[src/rtl/rob_commit_pkg.sv]
// Shared types and sizes for the ROB commit block: register-file destination,
// ROB entry payload and the active-low enable encoding.
package rob_commit_pkg;

  localparam int unsigned DATA_WIDTH = 32;
  localparam int unsigned ROB_DEPTH  = 8;
  localparam int unsigned ROB_W      = $clog2(ROB_DEPTH);
  localparam int unsigned CNT_W      = ROB_W + 1;
  localparam int unsigned REG_ADDR_W = 5;
  localparam int unsigned GPR_ADDR_W = 5;
  localparam int unsigned FPR_ADDR_W = 5;

  localparam logic ENABLE_  = 1'b0;
  localparam logic DISABLE_ = 1'b1;

  typedef enum logic [1:0] {
    TYPE_NONE = 2'd0,
    TYPE_GPR  = 2'd1,
    TYPE_FPR  = 2'd2,
    TYPE_CSR  = 2'd3
  } regtype_e;

  typedef struct packed {
    regtype_e                regtype;
    logic [REG_ADDR_W-1:0]   addr;
  } regfile_t;

  typedef struct packed {
    logic                    valid;
    logic                    done;
    logic                    exp;
    regfile_t                rd;
    logic [DATA_WIDTH-1:0]   data;
  } rob_entry_t;

endpackage

[src/rtl/rob_ring_ptr.sv]
// Wrapping ROB pointer: increments modulo 2**W, synchronous clear has priority.
module rob_ring_ptr #(
  parameter int unsigned W = 3
) (
  input  logic         clk,
  input  logic         rst_n,
  input  logic         inc,
  input  logic         clr,
  output logic [W-1:0] ptr
);

  always_ff @(posedge clk or negedge rst_n) begin
    if (!rst_n) begin
      ptr <= '0;
    end else if (clr) begin
      ptr <= '0;
    end else if (inc) begin
      ptr <= ptr + W'(1);
    end
  end

endmodule

[src/rtl/rob_commit.sv]
// In-order ROB commit stage: tracks results per entry and retires the head.
// ROB_SAME_CYCLE_COMMIT_EN lets a writeback to the head retire in the same cycle.
module rob_commit
  import rob_commit_pkg::*;
(
  input  logic                   clk,
  input  logic                   reset_,
  input  logic                   alloc_e_,
  input  regfile_t               alloc_rd,
  output logic [ROB_W-1:0]       alloc_rob_id,
  output logic                   rob_full,
  output logic                   rob_empty,
  input  logic                   wb_e_,
  input  logic [ROB_W-1:0]       wb_rob_id,
  input  logic [DATA_WIDTH-1:0]  wb_data,
  input  logic                   wb_exp_,
  output logic                   commit_e_,
  output logic [ROB_W-1:0]       commit_rob_id,
  output logic [DATA_WIDTH-1:0]  commit_data,
  output logic                   gpr_we_,
  output logic [GPR_ADDR_W-1:0]  gpr_waddr,
  output logic [DATA_WIDTH-1:0]  gpr_wdata,
  output logic                   fpr_we_,
  output logic [FPR_ADDR_W-1:0]  fpr_waddr,
  output logic [DATA_WIDTH-1:0]  fpr_wdata,
  output logic                   flush_
);

  rob_entry_t             rob_q [ROB_DEPTH];
  rob_entry_t             head_ent;
  logic [ROB_W-1:0]       head;
  logic [ROB_W-1:0]       tail;
  logic [CNT_W-1:0]       count_q;
  logic [CNT_W-1:0]       count_d;
  logic                   full_q;
  logic                   empty_q;

  logic                   wb_ok_c;
  logic                   wb_store_c;
  logic                   bypass_c;
  logic                   commit_c;
  logic                   cexp_c;
  logic [DATA_WIDTH-1:0]  cdata_c;
  logic                   flush_c;
  logic                   alloc_ok_c;
  logic                   gpr_wr_c;
  logic                   fpr_wr_c;

  rob_ring_ptr #(.W(ROB_W)) u_head (
    .clk   (clk),
    .rst_n (reset_),
    .inc   (commit_c),
    .clr   (flush_c),
    .ptr   (head)
  );

  rob_ring_ptr #(.W(ROB_W)) u_tail (
    .clk   (clk),
    .rst_n (reset_),
    .inc   (alloc_ok_c),
    .clr   (flush_c),
    .ptr   (tail)
  );

  // Commit decision and the accept conditions it gates
  always_comb begin
    head_ent = rob_q[head];
    wb_ok_c  = !wb_e_ && rob_q[wb_rob_id].valid && !rob_q[wb_rob_id].done;
`ifdef ROB_SAME_CYCLE_COMMIT_EN
    bypass_c = wb_ok_c && (wb_rob_id == head);
    cdata_c  = bypass_c ? wb_data : head_ent.data;
    cexp_c   = bypass_c ? !wb_exp_ : head_ent.exp;
`else
    bypass_c = 1'b0;
    cdata_c  = head_ent.data;
    cexp_c   = head_ent.exp;
`endif
    commit_c   = (head_ent.valid && head_ent.done) || bypass_c;
    flush_c    = commit_c && cexp_c;
    alloc_ok_c = !alloc_e_ && !full_q && !flush_c;
    wb_store_c = wb_ok_c && !flush_c && !bypass_c;
    gpr_wr_c   = commit_c && !cexp_c && (head_ent.rd.regtype == TYPE_GPR) &&
                 (head_ent.rd.addr != '0);
    fpr_wr_c   = commit_c && !cexp_c && (head_ent.rd.regtype == TYPE_FPR);
  end

  always_comb begin
    count_d = count_q;
    if (flush_c) begin
      count_d = '0;
    end else if (alloc_ok_c && !commit_c) begin
      count_d = count_q + CNT_W'(1);
    end else if (commit_c && !alloc_ok_c) begin
      count_d = count_q - CNT_W'(1);
    end
  end

  always_ff @(posedge clk or negedge reset_) begin
    if (!reset_) begin
      for (int unsigned i = 0; i < ROB_DEPTH; i++) begin
        rob_q[ROB_W'(i)] <= '0;
      end
      count_q <= '0;
      full_q  <= 1'b0;
      empty_q <= 1'b1;
    end else begin
      count_q <= count_d;
      full_q  <= (count_d == CNT_W'(ROB_DEPTH));
      empty_q <= (count_d == '0);
      if (flush_c) begin
        for (int unsigned i = 0; i < ROB_DEPTH; i++) begin
          rob_q[ROB_W'(i)].valid <= 1'b0;
          rob_q[ROB_W'(i)].done  <= 1'b0;
          rob_q[ROB_W'(i)].exp   <= 1'b0;
        end
      end else begin
        if (alloc_ok_c) begin
          rob_q[tail].valid <= 1'b1;
          rob_q[tail].done  <= 1'b0;
          rob_q[tail].exp   <= 1'b0;
          rob_q[tail].rd    <= alloc_rd;
        end
        if (wb_store_c) begin
          rob_q[wb_rob_id].done <= 1'b1;
          rob_q[wb_rob_id].exp  <= !wb_exp_;
          rob_q[wb_rob_id].data <= wb_data;
        end
        // Retire last so it wins over a same-edge update of the head entry
        if (commit_c) begin
          rob_q[head].valid <= 1'b0;
          rob_q[head].done  <= 1'b0;
        end
      end
    end
  end

  assign alloc_rob_id  = tail;
  assign rob_full      = full_q;
  assign rob_empty     = empty_q;
  assign commit_e_     = commit_c ? ENABLE_ : DISABLE_;
  assign commit_rob_id = commit_c ? head : '0;
  assign commit_data   = commit_c ? cdata_c : '0;
  assign flush_        = flush_c ? ENABLE_ : DISABLE_;
  assign gpr_we_       = gpr_wr_c ? ENABLE_ : DISABLE_;
  assign gpr_waddr     = gpr_wr_c ? GPR_ADDR_W'(head_ent.rd.addr) : '0;
  assign gpr_wdata     = gpr_wr_c ? cdata_c : '0;
  assign fpr_we_       = fpr_wr_c ? ENABLE_ : DISABLE_;
  assign fpr_waddr     = fpr_wr_c ? FPR_ADDR_W'(head_ent.rd.addr) : '0;
  assign fpr_wdata     = fpr_wr_c ? cdata_c : '0;

`ifndef SYNTHESIS
  // A writeback must target a live entry that has not produced its result yet
  always @(posedge clk) begin
    if (reset_ && !wb_e_) begin
      assert (rob_q[wb_rob_id].valid && !rob_q[wb_rob_id].done)
        else $error("rob_commit: writeback to invalid or completed entry %0d", wb_rob_id);
    end
  end
`endif

endmodule

[config.mk]
export PLATFORM = asap7
export DESIGN_NAME = rob_commit
export DESIGN_NICKNAME = d
export VERILOG_FILES = /design/src/rtl/rob_commit_pkg.sv /design/src/rtl/rob_ring_ptr.sv /design/src/rtl/rob_commit.sv
export SDC_FILE = /design/constraint.sdc
export NUM_CORES = 1
export LEC_CHECK = 0
export BUFFER_PORTS_ARGS = -buffer_cell BUFx2_ASAP7_75t_R
export CAP_MARGIN = 30
export CORE_UTILIZATION = 40
export CORNER = WC
export DETAILED_ROUTE_END_ITERATION = 16
export HOLD_SLACK_MARGIN = 2.0
export PLACE_DENSITY = 0.66
export SETUP_SLACK_MARGIN = 5.0
export SLEW_MARGIN = 25
export SYNTH_ARGS = -nofsm -noshare
export SYNTH_HDL_FRONTEND = slang
export SYNTH_SLANG_ARGS = --single-unit
[constraint.sdc]
# times in ps, capacitances in fF
create_clock -name clk -period 680 [get_ports clk]
set_input_delay 136 -clock clk [delete_from_list [all_inputs] [get_ports clk]]
set_output_delay 136 -clock clk [all_outputs]
set_load 1 [all_outputs]
[asap7_excerpts/config.mk]
# From asap7/config.mk (excerpt)
# The design's config.mk overrides what is set with ?=.
export DONT_USE_CELLS          = *x1p*_ASAP7* *xp*_ASAP7*
export DONT_USE_CELLS          += SDF* ICG*
export IO_PLACER_H             ?= M4
export IO_PLACER_V             ?= M5
export PLACE_DENSITY ?= 0.60
export MIN_ROUTING_LAYER       ?= M2
export MIN_CLK_ROUTING_LAYER   ?= M4
export MAX_ROUTING_LAYER       ?= M7
[asap7_excerpts/tech.lef]
# From asap7/lef/asap7_tech_1x_201209.lef (excerpt)
LAYER M2
  TYPE ROUTING ;
  DIRECTION HORIZONTAL ;
  WIDTH 0.018 ;
  PITCH 0.045 0.036 ;
END M2
LAYER M3
  TYPE ROUTING ;
  DIRECTION VERTICAL ;
  PITCH 0.036 ;
  WIDTH 0.018 ;
END M3
LAYER M4
  TYPE ROUTING ;
  DIRECTION HORIZONTAL ;
  PITCH 0.048 ;
  WIDTH 0.024 ;
END M4
LAYER M5
  TYPE ROUTING ;
  DIRECTION VERTICAL ;
  PITCH 0.048 ;
  WIDTH 0.024 ;
END M5
LAYER M6
  TYPE ROUTING ;
  DIRECTION HORIZONTAL ;
  PITCH 0.064 ;
  WIDTH 0.032 ;
END M6
LAYER M7
  TYPE ROUTING ;
  DIRECTION VERTICAL ;
  PITCH 0.064 ;
  WIDTH 0.032 ;
  TYPE ROUTING ;
  DIRECTION VERTICAL ;
END M7
# From asap7/lef/asap7sc7p5t_28_R_1x_220121a.lef (excerpt)
SITE asap7sc7p5t
  CLASS CORE ;
  SIZE 0.054 BY 0.270 ;
END asap7sc7p5t
[asap7_excerpts/setRC.tcl]
# From asap7/setRC.tcl (excerpt)
# Resistance in kohm and capacitance in fF, per um of wire. Final timing uses extracted values instead.
set_layer_rc -layer M2 -resistance 4.62311E-02 -capacitance 1.84542E-01
set_layer_rc -layer M3 -resistance 3.63251E-02 -capacitance 1.53955E-01
set_layer_rc -layer M4 -resistance 2.03083E-02 -capacitance 1.89434E-01
set_layer_rc -layer M5 -resistance 1.93005E-02 -capacitance 1.71593E-01
set_layer_rc -layer M6 -resistance 1.18619E-02 -capacitance 1.76146E-01
set_layer_rc -layer M7 -resistance 1.25311E-02 -capacitance 1.47030E-01
set_wire_rc -signal -resistance 3.23151E-02 -capacitance 1.73323E-01
set_wire_rc -clock -resistance 5.13971E-02 -capacitance 1.44549E-01
[asap7_excerpts/cells.lib]
/* An excerpt, not the whole library; the values are those that the flow read. It holds, for a
   selection of cell families, the type with the most instances after synthesis of run 1. It also
   covers part of the worst setup path after synthesis of run 1. Delay tables are given for some
   arcs of that path. Further tables are examples, with their first few index points only. All files
   have the units and conditions of the first. Other cells, attributes and tables are omitted. */
/* asap7/lib/NLDM/asap7sc7p5t_INVBUF_RVT_SS_nldm_220122.lib.gz */
library (asap7sc7p5t_INVBUF_RVT_SS_nldm_211120) {
  delay_model : table_lookup;
  capacitive_load_unit (1,ff);
  leakage_power_unit : "1pW";
  time_unit : "1ps";
  voltage_unit : "1V";
  nom_temperature : 100;
  nom_voltage : 0.63;
  operating_conditions (PVT_0P63V_100C) {
    process : 1;
    temperature : 100;
    voltage : 0.63;
  }
  lu_table_template (delay_template_7x7_x1) {
    variable_1 : input_net_transition;
    variable_2 : total_output_net_capacitance;
  }
  cell (BUFx2_ASAP7_75t_R) {
    area : 0.0729;
    pin (Y) {
      direction : output;
      function : "A";
      timing () {
        related_pin : "A";
        timing_sense : positive_unate;
        timing_type : combinational;
        cell_rise (delay_template_7x7_x1) {
          index_1 ("5, 10, 20, 40, 80, 160, 320");
          index_2 ("1.44, 2.88, 5.76, 11.52, 23.04, 46.08, 92.16");
          values ( \
            "24.4071, 29.7048, 39.3654, 58.0474, 95.0163, 168.819, 316.285", \
            "26.3042, 31.6256, 41.1868, 59.9505, 96.839, 170.67, 318.201", \
            "29.897, 35.1704, 44.8399, 63.53, 100.531, 174.337, 321.807", \
            "36.702, 41.9959, 51.6744, 70.2806, 107.291, 181.112, 328.579", \
            "46.8935, 52.3365, 62.1418, 80.8792, 117.768, 191.583, 339.081", \
            "60.9308, 66.7068, 76.5867, 95.437, 132.318, 205.994, 353.48", \
            "79.8397, 86.3696, 96.8407, 115.442, 152.355, 226.391, 373.977" \
          );
        }
      }
    }
    pin (A) {
      direction : input;
      capacitance : 0.5065;
      rise_capacitance : 0.5065;
      fall_capacitance : 0.506375;
    }
  }
}
/* asap7/lib/NLDM/asap7sc7p5t_OA_RVT_SS_nldm_211120.lib.gz */
library (asap7sc7p5t_OA_RVT_SS_nldm_211120) {
  cell (OA21x2_ASAP7_75t_R) {
    area : 0.10206;
    leakage_power () {
      value : 2495.68;
    }
    pin (Y) {
      direction : output;
      function : "(A1 * B) + (A2 * B)";
    }
    pin (A1) {
      direction : input;
      capacitance : 0.513005;
      rise_capacitance : 0.508331;
      fall_capacitance : 0.513005;
    }
    pin (A2) {
      direction : input;
      capacitance : 0.542924;
      rise_capacitance : 0.542924;
      fall_capacitance : 0.542145;
    }
    pin (B) {
      direction : input;
      capacitance : 0.531608;
      rise_capacitance : 0.531608;
      fall_capacitance : 0.525547;
    }
  }
}
/* asap7/lib/NLDM/asap7sc7p5t_SEQ_RVT_SS_nldm_220123.lib */
library (asap7sc7p5t_SEQ_RVT_SS_nldm_220123) {
  power_lut_template (passive_power_template_7x1) {
    variable_1 : input_transition_time;
  }
  cell (DFFASRHQNx1_ASAP7_75t_R) {
    area : 0.37908;
    leakage_power () {
      value : 4004.39;
    }
    pin (QN) {
      direction : output;
      function : "IQN";
    }
    pin (CLK) {
      direction : input;
      capacitance : 0.433982;
      rise_capacitance : 0.433982;
      fall_capacitance : 0.433396;
      internal_power () {
        when : "(!D * !RESETN * !SETN * !QN)";
        rise_power (passive_power_template_7x1) {
          index_1 ("5, 10");
          values ( \
            "0.212268, 0.210696" \
          );
        }
      }
    }
    pin (D) {
      direction : input;
      capacitance : 0.527811;
      rise_capacitance : 0.527811;
      fall_capacitance : 0.521693;
    }
    pin (RESETN) {
      direction : input;
      capacitance : 0.704025;
      rise_capacitance : 0.704025;
      fall_capacitance : 0.701066;
    }
    pin (SETN) {
      direction : input;
      capacitance : 1.02641;
      rise_capacitance : 1.02641;
      fall_capacitance : 1.0259;
    }
    ff (IQN,IQNN) {
      clear : "!SETN";
      clocked_on : "CLK";
      next_state : "!D";
      preset : "!RESETN";
    }
  }
}
/* asap7/lib/NLDM/asap7sc7p5t_SIMPLE_RVT_SS_nldm_211120.lib.gz */
library (asap7sc7p5t_SIMPLE_RVT_SS_nldm_211120) {
  lu_table_template (delay_template_7x7_x1) {
    variable_1 : input_net_transition;
    variable_2 : total_output_net_capacitance;
  }
  power_lut_template (power_template_7x7_x1) {
    variable_1 : input_transition_time;
    variable_2 : total_output_net_capacitance;
  }
  cell (AND2x2_ASAP7_75t_R) {
    area : 0.08748;
    pin (Y) {
      direction : output;
      function : "(A * B)";
      timing () {
        related_pin : "B";
        timing_sense : positive_unate;
        timing_type : combinational;
        cell_rise (delay_template_7x7_x1) {
          index_1 ("5, 10, 20, 40, 80, 160, 320");
          index_2 ("1.44, 2.88, 5.76, 11.52, 23.04, 46.08, 92.16");
          values ( \
            "27.9971, 33.6814, 43.6938, 62.556, 99.6417, 173.513, 321.044", \
            "29.6422, 35.3243, 45.3045, 64.2141, 101.282, 175.126, 322.664", \
            "32.8624, 38.5289, 48.544, 67.4141, 104.511, 178.392, 325.949", \
            "39.1545, 44.7979, 54.791, 73.6516, 110.788, 184.788, 332.309", \
            "48.3686, 54.1786, 64.3634, 83.3068, 120.4, 194.307, 341.884", \
            "61.0362, 67.081, 77.093, 96.362, 133.583, 207.427, 354.98", \
            "77.367, 84.0879, 94.6544, 113.627, 150.68, 225.064, 372.528" \
          );
        }
      }
    }
    pin (A) {
      direction : input;
      capacitance : 0.447496;
      rise_capacitance : 0.447496;
      fall_capacitance : 0.437154;
    }
    pin (B) {
      direction : input;
      capacitance : 0.490388;
      rise_capacitance : 0.489888;
      fall_capacitance : 0.490388;
    }
  }
  cell (NAND2x1_ASAP7_75t_R) {
    area : 0.08748;
    leakage_power () {
      value : 1019.9;
    }
    pin (Y) {
      direction : output;
      function : "(!A) + (!B)";
      internal_power () {
        related_pin : "B";
        rise_power (power_template_7x7_x1) {
          index_1 ("5, 10, 20");
          index_2 ("0.72, 1.44, 2.88");
          values ( \
            "0.154834, 0.159677, 0.1632", \
            "0.148475, 0.154539, 0.158739", \
            "0.143537, 0.146808, 0.152931" \
          );
        }
      }
    }
    pin (A) {
      direction : input;
      capacitance : 0.924899;
      rise_capacitance : 0.924899;
      fall_capacitance : 0.89242;
    }
    pin (B) {
      direction : input;
      capacitance : 0.924444;
      rise_capacitance : 0.924352;
      fall_capacitance : 0.924444;
    }
  }
  cell (OR3x1_ASAP7_75t_R) {
    area : 0.08748;
    pin (Y) {
      direction : output;
      function : "(A) + (B) + (C)";
      timing () {
        related_pin : "C";
        timing_sense : positive_unate;
        timing_type : combinational;
        cell_fall (delay_template_7x7_x1) {
          index_1 ("5, 10, 20, 40, 80, 160, 320");
          index_2 ("0.72, 1.44, 2.88, 5.76, 11.52, 23.04, 46.08");
          values ( \
            "43.1336, 48.6578, 57.6897, 73.1781, 101.795, 157.706, 269.092", \
            "44.2832, 49.8127, 58.8612, 74.3498, 102.966, 158.86, 270.26", \
            "46.2898, 51.8108, 60.8392, 76.32, 104.954, 160.882, 272.265", \
            "49.9615, 55.4759, 64.4735, 79.9924, 108.598, 164.506, 275.89", \
            "55.8616, 61.5917, 70.8082, 86.4769, 115.17, 171.063, 282.463", \
            "63.9555, 70.0792, 79.7669, 95.8531, 124.937, 181.136, 292.48", \
            "75.9836, 82.5547, 92.858, 109.67, 139.301, 195.703, 307.468" \
          );
        }
      }
    }
    pin (A) {
      direction : input;
      capacitance : 0.549179;
      rise_capacitance : 0.549179;
      fall_capacitance : 0.548439;
    }
    pin (B) {
      direction : input;
      capacitance : 0.510903;
      rise_capacitance : 0.504309;
      fall_capacitance : 0.510903;
    }
    pin (C) {
      direction : input;
      capacitance : 0.511424;
      rise_capacitance : 0.50249;
      fall_capacitance : 0.511424;
    }
  }
}
**Use of the excerpt's cells after synthesis of run 1**

Instances and area:

| library cell | count | total area (um^2) |
|---|---|---|
| NAND2x1 | 373 | 32.630 |
| DFFASRHQNx1 | 348 | 131.920 |
| OA21x2 | 279 | 28.475 |
| AND2x2 | 150 | 13.122 |
| BUFx2 | 129 | 9.404 |
| OR3x1 | 52 | 4.549 |
| other types (24) | 687 | 60.711 |
| all cells | 2018 | 280.811 |

**Slew, load and delay along the worst setup path after synthesis of run 1**

No wires, ideal clock.

- Kind: register to output
- Clock arrival at the launching flip-flop: 0.0 ps

Arcs:

| library cell | timing arc | edges | slew at the input (ps) | fanout | output load (fF) | arc delay (ps) |
|---|---|---|---|---|---|---|
| DFFASRHQNx1 | CLK -> QN | rise -> fall | 0.0 | 5 | 4.03 | 110.3 |
| BUFx6f | A -> Y | fall -> fall | 70.9 | 10 | 5.88 | 47.2 |
| BUFx2 | A -> Y | fall -> fall | 19.6 | 10 | 6.99 | 48.5 |
| BUFx2 | A -> Y | fall -> fall | 41.4 | 10 | 5.71 | 52.8 |
| OA211x2 | B -> Y | fall -> fall | 35.5 | 1 | 0.51 | 59.0 |
| OR3x1 | C -> Y | fall -> fall | 19.7 | 1 | 0.53 | 44.7 |
| OA21x2 | B -> Y | fall -> fall | 17.0 | 2 | 1.08 | 28.1 |
| INVx1 | A -> Y | fall -> rise | 16.1 | 1 | 0.53 | 12.6 |
| AND4x1 | D -> Y | rise -> rise | 13.5 | 2 | 1.01 | 47.8 |
| BUFx2 | A -> Y | rise -> rise | 27.1 | 10 | 4.59 | 43.3 |
| BUFx2 | A -> Y | rise -> rise | 38.4 | 10 | 4.86 | 48.1 |
| AND2x2 | B -> Y | rise -> rise | 40.4 | 1 | 1.00 | 37.5 |

- Arrival: 580.0 ps
- Data required time: 544.0 ps
- Setup slack: -36.0 ps

==> results.cfg, run 1 <==
[die]
core-area_um2 = 693
chipWidth_um = 28.5
start_util = 0.405
rows = 97
die_h_um = 28.5
die_area_um2 = 812
ioPinCount = 165

[global_route]
overflow = 0
gr-max-usage-layer = M2
grt_pass1_wl_mm = 11.0
use_m2 = 0.266
grtUsagem3 = 0.213
grt.total_usage = 0.107
grt_max_degree = 73
grt_pass1_vias = 18773
m4_usage = 0.0277

[timing]
relSlewSlack = 0.299
finalCriticalPeriod_ps = 823
setup_viol = 377
timing.final.crit_share = 1.21
rsz0062_at_grt = yes
timing.fmax_mhz = 1210
worst_pin_slew_ps = 224
hold_viol = 0
setup_ws_ps = -143
finClkSkew_ps = 13.6
hold_slack_ps = 18.0
final-max-slew-violation-count = 0

[cells_and_area]
final_cells = 2839
final_common_cell = NAND2x1
area_growth_pct = 23.0
drive_above_1_share = 0.390
num-nets-final = 2630
num_antenna_cells = 0
final_cell_mix = NAND2x1 (369), DFFASRHQNx1 (348), TIEHIx1 (348), OA21x2 (279), BUFx2 (175)

[placement]
dpl.hpwl_mm = 4.52
dp.cells = 2729
place.gp.congestion = 0.576
pre_cts_ws_ps = -3.24
io_buffers = 164

[critical_path]
timing_worst_setup_path_type = flip-flop to primary output
crit_fanout = 34
critPathCaptureType = primary output
critPathLaunchType = flip-flop
cp_data_arrival_time_ps = 687
cp.required_ps = 544

[clock_tree]
clkTransAtPathRegs_ps = 24
cts_tree = built
clock_latency_ps = 134
cts_sinks = 348
cts_max_path_buffers = 3
holdBufCountCts = 0
clockRootBuffer = BUFx8
cts_made_buffers = 21
htree_num_levels = 1

[power_and_ir_drop]
ir_drop_mv = 4.10
power.switching_w = 0.00109
leakage_nw = 4040
power_frac_clock = 0.114
p_per_area_nw_per_um2 = 8910
sw_frac_of_total = 0.353
power_frac_seq = 0.333
p_comb_frac = 0.554
total_power_w = 0.00308
power.internal_w = 0.00199

[detailed_routing]
vias_per_cell = 7.49
totalWireLength_mm = 7.38
ant_nets = 0
drtIter0Drc = 495
drc = 0
wl_per_cell_um = 2.60
first_pass_iters = 3
vias = 21262

[outcome]
violations = setup timing
status = finished with violations

[logic_synthesis]
synthCells = 2018
yosysSeqAreaShare = 0.470
syn-cell-area_um2 = 281
synthDistinctLibCells = 30
synth-seq-cells = 348
ys_warn_count = 1
synth.avg_cell_area_um2 = 0.139

[flow_run]
maxCapViolCount = 0

[hold_path]
hold_path.class = primary input to async pin
## critical path, cell delays in order (launching register included)
cell,delay [ps]
DFFASRHQNx1,106
BUFx10,58
OA211x2,69
OR3x1,47
OA21x2,31
OR4x1,61
OA21x2,54
BUFx6f,43
AND2x2,37
BUFx2,30
## sequential cells by signal (all words and copies together), names as in the netlist
name,flops
rob_q,336
u_tail.ptr,3
rob_full,1
rob_empty,1
count_q,4
u_head.ptr,3
## synth_stat cells
| master | instances | area share |
|---|---|---|
| OA211x2 | 134 | 0.056 |
| BUFx4f | 2 | 0.00083 |
| INVx1 | 155 | 0.024 |
| INVx2 | 3 | 0.00062 |
| AOI221x1 | 1 | 0.00073 |
| DFFASRHQNx1 | 348 | 0.47 |
| AND2x2 | 150 | 0.047 |
| BUFx3 | 17 | 0.0053 |
| XNOR2x2 | 6 | 0.0034 |
| OR3x1 | 52 | 0.016 |
| OR4x1 | 9 | 0.0033 |
| TIEHIx1 | 1 | 0.00016 |
| BUFx6f | 4 | 0.0021 |
| AND3x1 | 15 | 0.0047 |
| AOI21x1 | 19 | 0.0079 |
| AOI22x1 | 2 | 0.0010 |
| AND4x1 | 1 | 0.00036 |
| OAI21x1 | 42 | 0.017 |
| BUFx12f | 1 | 0.00093 |
| OR2x2 | 44 | 0.014 |
| BUFx2 | 129 | 0.033 |
| OR5x1 | 5 | 0.0021 |
| NOR2x1 | 79 | 0.025 |
| AO221x1 | 2 | 0.0010 |
| OA21x2 | 279 | 0.10 |
| AND5x1 | 1 | 0.00042 |
| NAND2x1 | 373 | 0.12 |
| AND5x2 | 1 | 0.0010 |
| NOR2x2 | 1 | 0.00052 |
| AO21x1 | 142 | 0.044 |
## repair_timing
action / 4_1_cts / 5_1_grt
setup buffers: 26 / 12
pin swaps: 13 / 25
gates resized for setup: 289 / 49
endpoints found under the setup margin: 163 / 417
cloned: 33 / 2
## cell families after synthesis
group / after synthesis / synth area share
AND/OR/NAND/NOR: 731 / 0.230
AO/OA/AOI/OAI: 621 / 0.229
flip-flops: 348 / 0.470
buffers and inverters: 311 / 0.0674
XOR/XNOR: 6 / 0.00343
other: 1 / 0.000156
## per-stage QoR
| step | cell area [um^2] | util | TNS, ps |
|---|---|---|---|
| after detailed placement | 315 | 0.454 | -40.4 |
| after global routing | 346 | 0.499 | -30231 |
| after global placement | 315 | 0.454 | -60.2 |
| after CTS | 341 | 0.493 | -18204 |
| after floorplan | 296 | - | 0 |
| final | 346 | 0.499 | -25136 |
## final cells by class
cell class | instances | area [um^2]
fillers | 3361 | 347
multi-input cells | 1358 | 134
flip-flops and latches | 348 | 132
repair buffers | 348 | 42.5
tie cells | 348 | 15.2
clock buffers | 31 | 7.49
inverters | 158 | 7.14
well taps | 243 | 7.09
clock inverters | 5 | 0.525
## power groups by stage
stage	combinational, W	sequential (W)	clock (W)
6_report	0.00170	0.00102	0.000350
3_5_place_dp	0.00145	0.00103	0
4_1_cts	0.00167	0.00102	0.000353
5_1_grt	0.00177	0.00104	0.000367
2_1_floorplan	0.00122	0.00101	0
3_3_place_gp	0.00143	0.00103	0
## metal layers
| layer | vias up | wire length, um |
|---|---|---|
| M3 | 1583 | 3530 |
| M1 | 7406 | - |
| M5 | 2 | 186 |
| M7 | - | 0 |
| M4 | 136 | 943 |
| M6 | 0 | 0 |
| M2 | 12135 | 2720 |
## final timing paths
check,startpoint,endpoint,slack (ps),depth (start not counted)
max in group asynchronous,reset_,rob_q[310],398,4
hold reg to reg,rob_q[335],rob_q[335],98,1
setup reg to reg,u_head.ptr[0],rob_q[279],-71,15
min in group clk,wb_data[22],rob_q[232],46,2
setup / recovery,u_head.ptr[1],gpr_wdata[20],-143,9
hold / removal,reset_,rob_q[119],18,1
(Power assumes the default switching activity.)
==> inputs of run 2 (changes only) <==
--- a/config.mk
+++ b/config.mk
@@ -7,6 +7,7 @@
 export LEC_CHECK = 0
 export BUFFER_PORTS_ARGS = -buffer_cell BUFx2_ASAP7_75t_R
 export CAP_MARGIN = 30
+export CORE_MARGIN = 0.5
 export CORE_UTILIZATION = 40
 export CORNER = WC
 export DETAILED_ROUTE_END_ITERATION = 16
==> run 2 against run 1 <==
  * The flow still finishes with violations (setup timing)
  * Worst hold slack better by 11 ps
  * Wire length down 7.0%
  * Final cell count down 2.2%
  * Global-route usage about the same
  * Sequential share of layout area up 2.2 points
  * Critical path depth up 2
  * Setup slack better by 8.4 ps
==> results.cfg, run 2 (synthesis results as in run 1) <==
[outcome]
status = finished with violations
violations = setup timing

[timing]
relSlewSlack = 0.323
setup_viol = 233
finalCriticalPeriod_ps = 815
hold_viol = 0
hold_slack_ps = 29.2
finClkSkew_ps = 13.2
worst_pin_slew_ps = 217
final-max-slew-violation-count = 0
setup_ws_ps = -135
timing.final.crit_share = 1.20
rsz0062_at_grt = yes
timing.fmax_mhz = 1230

[cells_and_area]
largest_reg_flops = 336
final_common_cell = NAND2x1
reg_top3 = rob_q: 336 flops, count_q: 4 flops
seqCellArea_um2 = 132
area_growth_pct = 16.2
drive_above_1_share = 0.372
fin_area_um2 = 326
fill_cells = 3417
max_flop_register = rob_q
final_cell_mix = NAND2x1 (373), DFFASRHQNx1 (348), TIEHIx1 (348), OA21x2 (279), BUFx2 (213)
multi_input_area_um2 = 130
num-nets-final = 2568
num_antenna_cells = 0

[clock_tree]
cts_made_buffers = 21
cts_tree = built
clock_latency_ps = 134
htree_num_levels = 1
cts_sinks = 348
clockRootBuffer = BUFx8
clkTransAtPathRegs_ps = 24
cts_max_path_buffers = 3
holdBufCountCts = 0

[placement]
place_area_um2 = 313
place.gp.congestion = 0.572
io_buffers = 164
dpl.hpwl_mm = 4.36

[flow_run]
maxCapViolCount = 0

[detailed_routing]
vias_per_cell = 7.37
totalWireLength_mm = 6.86
drc = 0
ant_nets = 0
wl_per_cell_um = 2.47
drtIter0Drc = 482
vias = 20480
first_pass_iters = 4

[die]
die_area_um2 = 756
die_h_um = 27.5
rows = 97
ioPinCount = 165
start_util = 0.406
chipWidth_um = 27.5
core-area_um2 = 692

[critical_path]
timing_worst_setup_path_type = flip-flop to primary output
critPathCaptureType = primary output
critPathLaunchType = flip-flop
r2r_cells = 13
crit_fanout = 20
cp.required_ps = 544
cp_data_arrival_time_ps = 679

[power_and_ir_drop]
p_per_area_nw_per_um2 = 8850
leakage_nw = 3360
ir_drop_mv = 3.28
total_power_w = 0.00289

[hold_path]
hold_path.class = primary input to async pin

[global_route]
grt_max_degree = 90
grt.total_usage = 0.106
grt_pass1_wl_mm = 10.4
overflow = 0
grt_pass1_vias = 18435
-- run 2: worst paths after layout --
| check | end | slack, ps | from |
|---|---|---|---|
| max reg2reg | rob_q[149] | -15 | u_head.ptr[1] |
| max | gpr_wdata[16] | -135 | u_head.ptr[1] |
| min | rob_q[46] | 29 | reset_ |
| min in group clk | rob_q[211] | 49 | wb_data[1] |
| min reg2reg | rob_q[167] | 94 | rob_q[167] |
| max in group asynchronous | rob_q[191] | 449 | reset_ |
-- run 2: worst max-delay path, cell delays in order (launching register included) --
cell,delay [ps]
DFFASRHQNx1,93
BUFx3,47
INVx5,21
BUFx6f,29
OA211x2,54
OR3x1,50
OA21x2,34
OR4x1,53
OA21x2,49
BUFx6f,40
AND2x2,38
BUFx2,29
-- run 2: report_power, final --
group | switching [W] | leakage (nW) | total [W] | internal, W
clock | 0.000171 | 170 | 0.000356 | 0.000184
sequential | 0.000181 | 921 | 0.00102 | 0.000840
combinational | 0.000671 | 2270 | 0.00151 | 0.000837
-- run 2: final cells by class --
type | count | share of cell area
clock buffers | 29 | 0.0229
multi-input cells | 1358 | 0.398
flip-flops and latches | 348 | 0.404
well taps | 243 | 0.0217
repair buffers | 286 | 0.0822
clock inverters | 7 | 0.00268
inverters | 158 | 0.0216
tie cells | 348 | 0.0466
-- run 2: stage by stage --
stage	instances	setup TNS, ps	setup slack (ps)	utilization
6_report	2777	-12864	-135	0.472
4_1_cts	2774	-11368	-130	0.470
5_1_grt	2777	-18284	-155	0.472
3_5_place_dp	2717	-152	-12.9	0.453
3_3_place_gp	2717	-0.957	-0.919	0.453
2_1_floorplan	2365	0	7.84	-
-- run 2: routing by layer --
metal | vias up | GRT usage | routed length, um
M7 | - | 0 | 0
M6 | 0 | 0 | 0
M5 | 0 | 0.0184 | 184
M4 | 168 | 0.0228 | 755
M3 | 1361 | 0.214 | 3330
M2 | 11669 | 0.267 | 2600
M1 | 7282 | - | -
-- run 2: what timing repair did --
| item | in CTS | in global routing |
|---|---|---|
| pin swaps | 6 | 6 |
| setup endpoints to repair | 189 | 353 |
| cloned | 6 | 2 |
| setup buffers | 15 | 1 |
| resized for setup | 58 | 10 |
